$ cat config.mk
export PLATFORM = ihp-sg13g2
export DESIGN_NAME = cfeb_frame_rx
export DESIGN_NICKNAME = d
export VERILOG_FILES = /design/src/rtl/cfeb_rx_pkg.sv /design/src/rtl/cfeb_rx_xchk.sv /design/src/rtl/cfeb_frame_rx.sv
export SDC_FILE = /design/constraint.sdc
export NUM_CORES = 1
export LEC_CHECK = 0
export ABC_CLOCK_PERIOD_IN_PS = 4710
export BUFFER_PORTS_ARGS = -buffer_cell sg13g2_buf_4
export CAP_MARGIN = 25
export CORE_MARGIN = 20
export CORE_UTILIZATION = 57
export DETAILED_ROUTE_END_ITERATION = 6
export PLACE_DENSITY = 0.94
export SETUP_SLACK_MARGIN = 0.15
export SKIP_CTS_REPAIR_TIMING = 1
export SYNTH_ARGS = -nofsm -noshare
export SYNTH_HDL_FRONTEND = slang
export SYNTH_SLANG_ARGS = --single-unit
$ cat constraint.sdc
create_clock -name CLK -period 4.71 [get_ports CLK]
set_input_delay 0.471 -clock CLK [delete_from_list [all_inputs] [get_ports CLK]]
set_output_delay 0.471 -clock CLK [all_outputs]
set_load 0.03 [all_outputs]
$ cat src/rtl/cfeb_rx_pkg.sv
// Shared types and constants for the CFEB frame receiver.
package cfeb_rx_pkg;

  typedef enum logic [1:0] {
    S_IDLE = 2'd0,
    S_DATA = 2'd1,
    S_DROP = 2'd2
  } rx_state_t;

  // WR_DATA layout: {OVLP, SOF, EOF, data[15:0]}
  localparam int WD_W        = 19;
  localparam int OVLP_BIT    = 18;
  localparam int SOF_BIT     = 17;
  localparam int EOF_BIT     = 16;
  localparam int WPF_DEFAULT = 100;
  localparam int CNT_W       = 10;

endpackage

$ cat src/rtl/cfeb_rx_xchk.sv
// XOR accumulator over frame payload words; compares the running value with a trailer.
module cfeb_rx_xchk (
  input  logic        clk,
  input  logic        rst,
  input  logic        sof,
  input  logic        acc_en,
  input  logic [15:0] din,
  output logic        match
);

  logic [15:0] sum;

  // A SOF word restarts the sum with itself instead of clearing to zero first.
  always_ff @(posedge clk or posedge rst) begin
    if (rst) begin
      sum <= 16'h0000;
    end else if (acc_en) begin
      sum <= sof ? din : (sum ^ din);
    end
  end

  assign match = (sum == din);

endmodule

$ cat src/rtl/cfeb_frame_rx.sv
// CFEB frame receiver: delimits frames, checks length/checksum, tags words for the FIFO.
// Checksum hardware is built only when CFEB_FRAME_RX_XCHK_EN is defined.
module cfeb_frame_rx
  import cfeb_rx_pkg::*;
#(
  parameter int WPF = WPF_DEFAULT,
  parameter int FCW = 8
) (
  input  logic            CLK,
  input  logic            RST,
  input  logic [15:0]     OUT,
  input  logic            LPUSH_B,
  input  logic            ENDWORD,
  input  logic            OVERLAP,
  input  logic            FIFO_FULL,
  input  logic            CLR_ERR,
  output logic            WR_EN,
  output logic [WD_W-1:0] WR_DATA,
  output logic            FRAME_DONE,
  output logic [FCW-1:0]  FRAME_CNT,
  output logic            LEN_ERR,
  output logic            XCHK_ERR,
  output logic            OVF_ERR,
  output logic            BUSY,
  output logic [1:0]      dbg_state
);

  localparam logic [CNT_W-1:0] WPF_C = CNT_W'(WPF);

  logic [15:0]      out_q;
  logic             push_q, end_q, ovl_q;
  rx_state_t        state, state_n;
  logic [CNT_W-1:0] cnt, cnt_n;
  logic             ovlp, ovlp_n;
  logic             wr_n, sof_n, eof_n, done_n, len_n, ovf_n, chk_n;
  logic [WD_W-1:0]  wd_n;
  logic             trailer_ok;

  always_ff @(posedge CLK or posedge RST) begin
    if (RST) begin
      out_q  <= 16'h0000;
      push_q <= 1'b0;
      end_q  <= 1'b0;
      ovl_q  <= 1'b0;
    end else begin
      out_q  <= OUT;
      push_q <= ~LPUSH_B;
      end_q  <= ENDWORD;
      ovl_q  <= OVERLAP;
    end
  end

`ifdef CFEB_FRAME_RX_XCHK_EN
  cfeb_rx_xchk u_xchk (
    .clk    (CLK),
    .rst    (RST),
    .sof    (sof_n),
    .acc_en (wr_n & ~end_q),
    .din    (out_q),
    .match  (trailer_ok)
  );
`else
  assign trailer_ok = 1'b1;
`endif

  always_comb begin
    state_n = state;
    cnt_n   = cnt;
    ovlp_n  = ovlp;
    wr_n    = 1'b0;
    sof_n   = 1'b0;
    eof_n   = 1'b0;
    done_n  = 1'b0;
    len_n   = 1'b0;
    ovf_n   = 1'b0;
    chk_n   = 1'b0;
    case (state)
      S_IDLE: begin
        if (push_q) begin
          if (FIFO_FULL) begin
            ovf_n   = 1'b1;
            state_n = end_q ? S_IDLE : S_DROP;
          end else begin
            wr_n   = 1'b1;
            sof_n  = 1'b1;
            eof_n  = end_q;
            ovlp_n = ovl_q;
            cnt_n  = CNT_W'(1);
            if (end_q) len_n = 1'b1;
            else       state_n = S_DATA;
          end
        end
      end
      S_DATA: begin
        if (push_q) begin
          if (FIFO_FULL) begin
            ovf_n   = 1'b1;
            state_n = end_q ? S_IDLE : S_DROP;
          end else begin
            wr_n  = 1'b1;
            eof_n = end_q;
            cnt_n = cnt + 1'b1;
            if (end_q) begin
              state_n = S_IDLE;
              if (cnt_n != WPF_C) len_n  = 1'b1;
              else if (trailer_ok) done_n = 1'b1;
              else                 chk_n  = 1'b1;
            end else if (cnt_n == WPF_C) begin
              len_n   = 1'b1;
              state_n = S_DROP;
            end
          end
        end
      end
      S_DROP: begin
        if (push_q && end_q) state_n = S_IDLE;
      end
      default: state_n = S_IDLE;
    endcase

    wd_n = '0;
    if (wr_n) begin
      wd_n[15:0]     = out_q;
      wd_n[OVLP_BIT] = ovlp_n;
      wd_n[SOF_BIT]  = sof_n;
      wd_n[EOF_BIT]  = eof_n;
    end
  end

  // Sticky flags: a new error in the same cycle as CLR_ERR keeps the flag set.
  always_ff @(posedge CLK or posedge RST) begin
    if (RST) begin
      state      <= S_IDLE;
      cnt        <= '0;
      ovlp       <= 1'b0;
      WR_EN      <= 1'b0;
      WR_DATA    <= '0;
      FRAME_DONE <= 1'b0;
      FRAME_CNT  <= '0;
      LEN_ERR    <= 1'b0;
      XCHK_ERR   <= 1'b0;
      OVF_ERR    <= 1'b0;
    end else begin
      state      <= state_n;
      cnt        <= cnt_n;
      ovlp       <= ovlp_n;
      WR_EN      <= wr_n;
      WR_DATA    <= wd_n;
      FRAME_DONE <= done_n;
      if (done_n) FRAME_CNT <= FRAME_CNT + 1'b1;
      LEN_ERR    <= (LEN_ERR  & ~CLR_ERR) | len_n;
      XCHK_ERR   <= (XCHK_ERR & ~CLR_ERR) | chk_n;
      OVF_ERR    <= (OVF_ERR  & ~CLR_ERR) | ovf_n;
    end
  end

  assign BUSY      = (state != S_IDLE);
  assign dbg_state = state;

endmodule
==> out/metrics.yaml <==
grt:
  grt_pass1_wl_mm: 12.0
  overflow: 0
  track_usage_pct: 6.94
  grt_pass1_vias: 1689
  grt_max_degree: 17
  antenna_found_initial: 0
power:
  power.internal_mw: 1.05
  p_sw_uw: 188
  leakage_nw: 155
  power.density_mw_per_mm2: 215
  p_clk_share_pct: 32.1
  ir_drop_mv: 1.40
  switching_share_pct: 15.2
  power_frac_comb_pct: 5.6
  p_total_mw: 1.23
  power.share.sequential_pct: 62.3
timing:
  skew_ps: 6.51
  drv_slew: 0
  drv_fanout: 1
  max_freq_mhz: 616
  setup_tns_ps: 0
  worst-slew-pin-transition_ps: 336
  max-slew-margin-rel_pct: 86.6
  fin_crit_sh_pct: 34.5
  final_hold_viol_count: 0
  min_period_ps: 1620
  finalSetupViolations: 0
  rsz0062_at_grt: "false"
die:
  core_sq_mm: 0.00734
  io_pins: 58
  chipHeight_um: 129
  start_util_pct: 60.9
  die_w_um: 129
  rows: 22
  dieArea_sq_mm: 0.0165
  taps: 0
synthesis:
  syn_avg_cell_area_sq_um: 22.7
  synth_top_area_cell: "dfrbpq_1"
  syn_nets: 220
  syn_area_sq_mm: 0.00447
  syn_inst: 197
  yosys_warnings: 1
  synth_seq_area_share_pct: 70.1
  synth_area_leaders: "dfrbpq_1 70%, and2_1 3.9%, mux2_1 2.8%"
  ys_types: 31
  yosysTopAreaCellShare_pct: 70.1
  synth-seq-cells: 64
finish:
  regArea_sq_mm: 0.00314
  utilization_pct: 78.1
  fill_cells: 255
  drive_above_1_share_pct: 28.2
  final_nets: 305
  area.growth.synth_to_final_pct: 28.1
  layout_common_cells: "64 x dfrbpq_1, 58 x buf_4, 19 x and2_1"
  multi_input_area_sq_mm: 0.00117
  antennaDiodeCount: 0
  final_cells: 280
  mostFrequentLayoutCell: "dfrbpq_1"
place:
  dp_hpwl_mm: 5.79
  io_buffers: 57
  gp_congestion: 0.477
  place_inst: 263
critical_path:
  critical_path_class: "reg2reg"
  cp_cell_sequence: "nand3_1, or2_1, o21ai_1, buf_1, nand4_1, xnor2_1"
  cp-end-kind: "flop"
  slowest_delay_ps: 320
  regToRegEndpoint: "FRAME_CNT[1]$_DFFE_PP0P_"
  critPathArrivalTime_ps: 1830
  r2r_setup_slack_ps: 3090
  worstPathRequired_ps: 4910
  rr_worst_depth: 6
  r2r-start: "cnt[1]$_DFFE_PP0P_"
  start_kind: "flop"
  crit_slowest_cell: "nand3_1"
  path_max_fanout: 8
clock_network:
  cts_tree: "built"
  clockBufferDepth: 2
  clk_pin_slew_ps: 30
  root_buffer: "buf_4"
  cts-htree-levels: 4
  cts.sinks: 64
  numCtsBuffers: 17
  clock_latency_ps: 330
status:
  outcome: "complete, but fails checks"
  violations: "max-fanout violations"
routing:
  drt_iter0_drc: 118
  dr_total_vias: 1689
  drc: 0
  ant_nets: 0
  first_pass_iters: 4
  vias_per_cell: 6.03
  wire_per_inst_um: 28.1
  wirelength_mm: 7.87
worst_hold_path:
  worst_hold_path.endpoint: "out_q[15]$_DFF_PP0_"
  hold_path.class: "in2reg"
  whs_path_depth: 1
  hold_start: "OUT[15]"
flow_run:
  cap_violations: 0
[critical path, delay by kind of cell (launching register included)]
| family | cells | cell delay [ps] |
|---|---|---|
| xor gates and xnor gates | 1 | 130 |
| and+or+nand+nor | 3 | 680 |
| buffers and inverters | 1 | 210 |
| AOI/OAI and AO/OA | 1 | 220 |
| DFF | 1 | 250 |
[state kept, by name, summed over array words and instances (netlist names)]
signal / flops
WR_DATA: 19
out_q: 16
cnt: 10
FRAME_CNT: 8
dbg_state: 2
FRAME_DONE: 1
LEN_ERR: 1
OVF_ERR: 1
WR_EN: 1
XCHK_ERR: 1
end_q: 1
ovl_q: 1
ovlp: 1
push_q: 1
[power by group through the flow]
stage / Clock (mW) / Combinational [mW] / Sequential (mW)
floorplan: 0 / 0.0269 / 0.782
finish: 0.395 / 0.0693 / 0.768
CTS: 0.404 / 0.0703 / 0.768
global placement: 0 / 0.0675 / 0.773
global route: 0.424 / 0.0747 / 0.769
detailed placement: 0 / 0.0694 / 0.775
[stage by stage]
step	worst slack, ps	instance area, sq um	hold slack, ps
after floorplan	2910	4470	244
after global placement	3140	5340	246
after detailed placement	3070	5340	246
after CTS	3100	5730	215
after global routing	2980	5730	195
final	3090	5730	231
[cell usage after synthesis, drive strengths merged]
library cell,instances
nand3,6
nor2b,2
nor2,4
inv,16
buf,8
nor3,9
a221oi,1
nand2,11
and3,2
a21oi,2
and2,19
o21ai,6
a21o,3
and4,1
dfrbpq,64
a22oi,9
xnor2,7
mux2,8
or2,2
nor4,4
nand4,5
xor2,1
nand2b,5
nand3b,2
[routing by layer]
layer	wire length, um	part of all wire [%]	GRT usage (%)
Metal2	4340	55	18.9
Metal3	3290	42	9.88
Metal4	236	3.0	0.116
Metal5	0	0	0
[layout make-up]
type,instances,share of cell area (%)
flip-flops and latches,64,54.7
inverters,16,1.52
clock buffers,17,6.84
multi-input cells,109,20.4
repair buffers,74,16.6
[kinds of logic (layout without fill, tap and decap cells)]
| group | count (synthesis) | after routing | share of synthesized area [%] |
|---|---|---|---|
| buf+inv | 24 | 107 | 3.81 |
| flops | 64 | 64 | 70.1 |
| mux | 8 | 8 | 3.28 |
| compound gates | 21 | 21 | 4.98 |
| xor+xnor | 8 | 8 | 2.60 |
| simple gates | 72 | 72 | 15.2 |
[how the worst max path moves through the flow]
stage                             from                       end  slack, ps  depth (start not counted)
CTS                 cnt[1]$_DFFE_PP0P_  FRAME_CNT[2]$_DFFE_PP0P_       3100                          6
detailed placement           FIFO_FULL  FRAME_CNT[6]$_DFFE_PP0P_       3070                          9
floorplan                          RST  FRAME_CNT[0]$_DFFE_PP0P_       2910                          1
finish              cnt[1]$_DFFE_PP0P_  FRAME_CNT[1]$_DFFE_PP0P_       3090                          6
global placement             FIFO_FULL  FRAME_CNT[7]$_DFFE_PP0P_       3140                          9
global route        cnt[1]$_DFFE_PP0P_  FRAME_CNT[2]$_DFFE_PP0P_       2980                          6
Note: power is estimated with default switching activity, not from simulation.
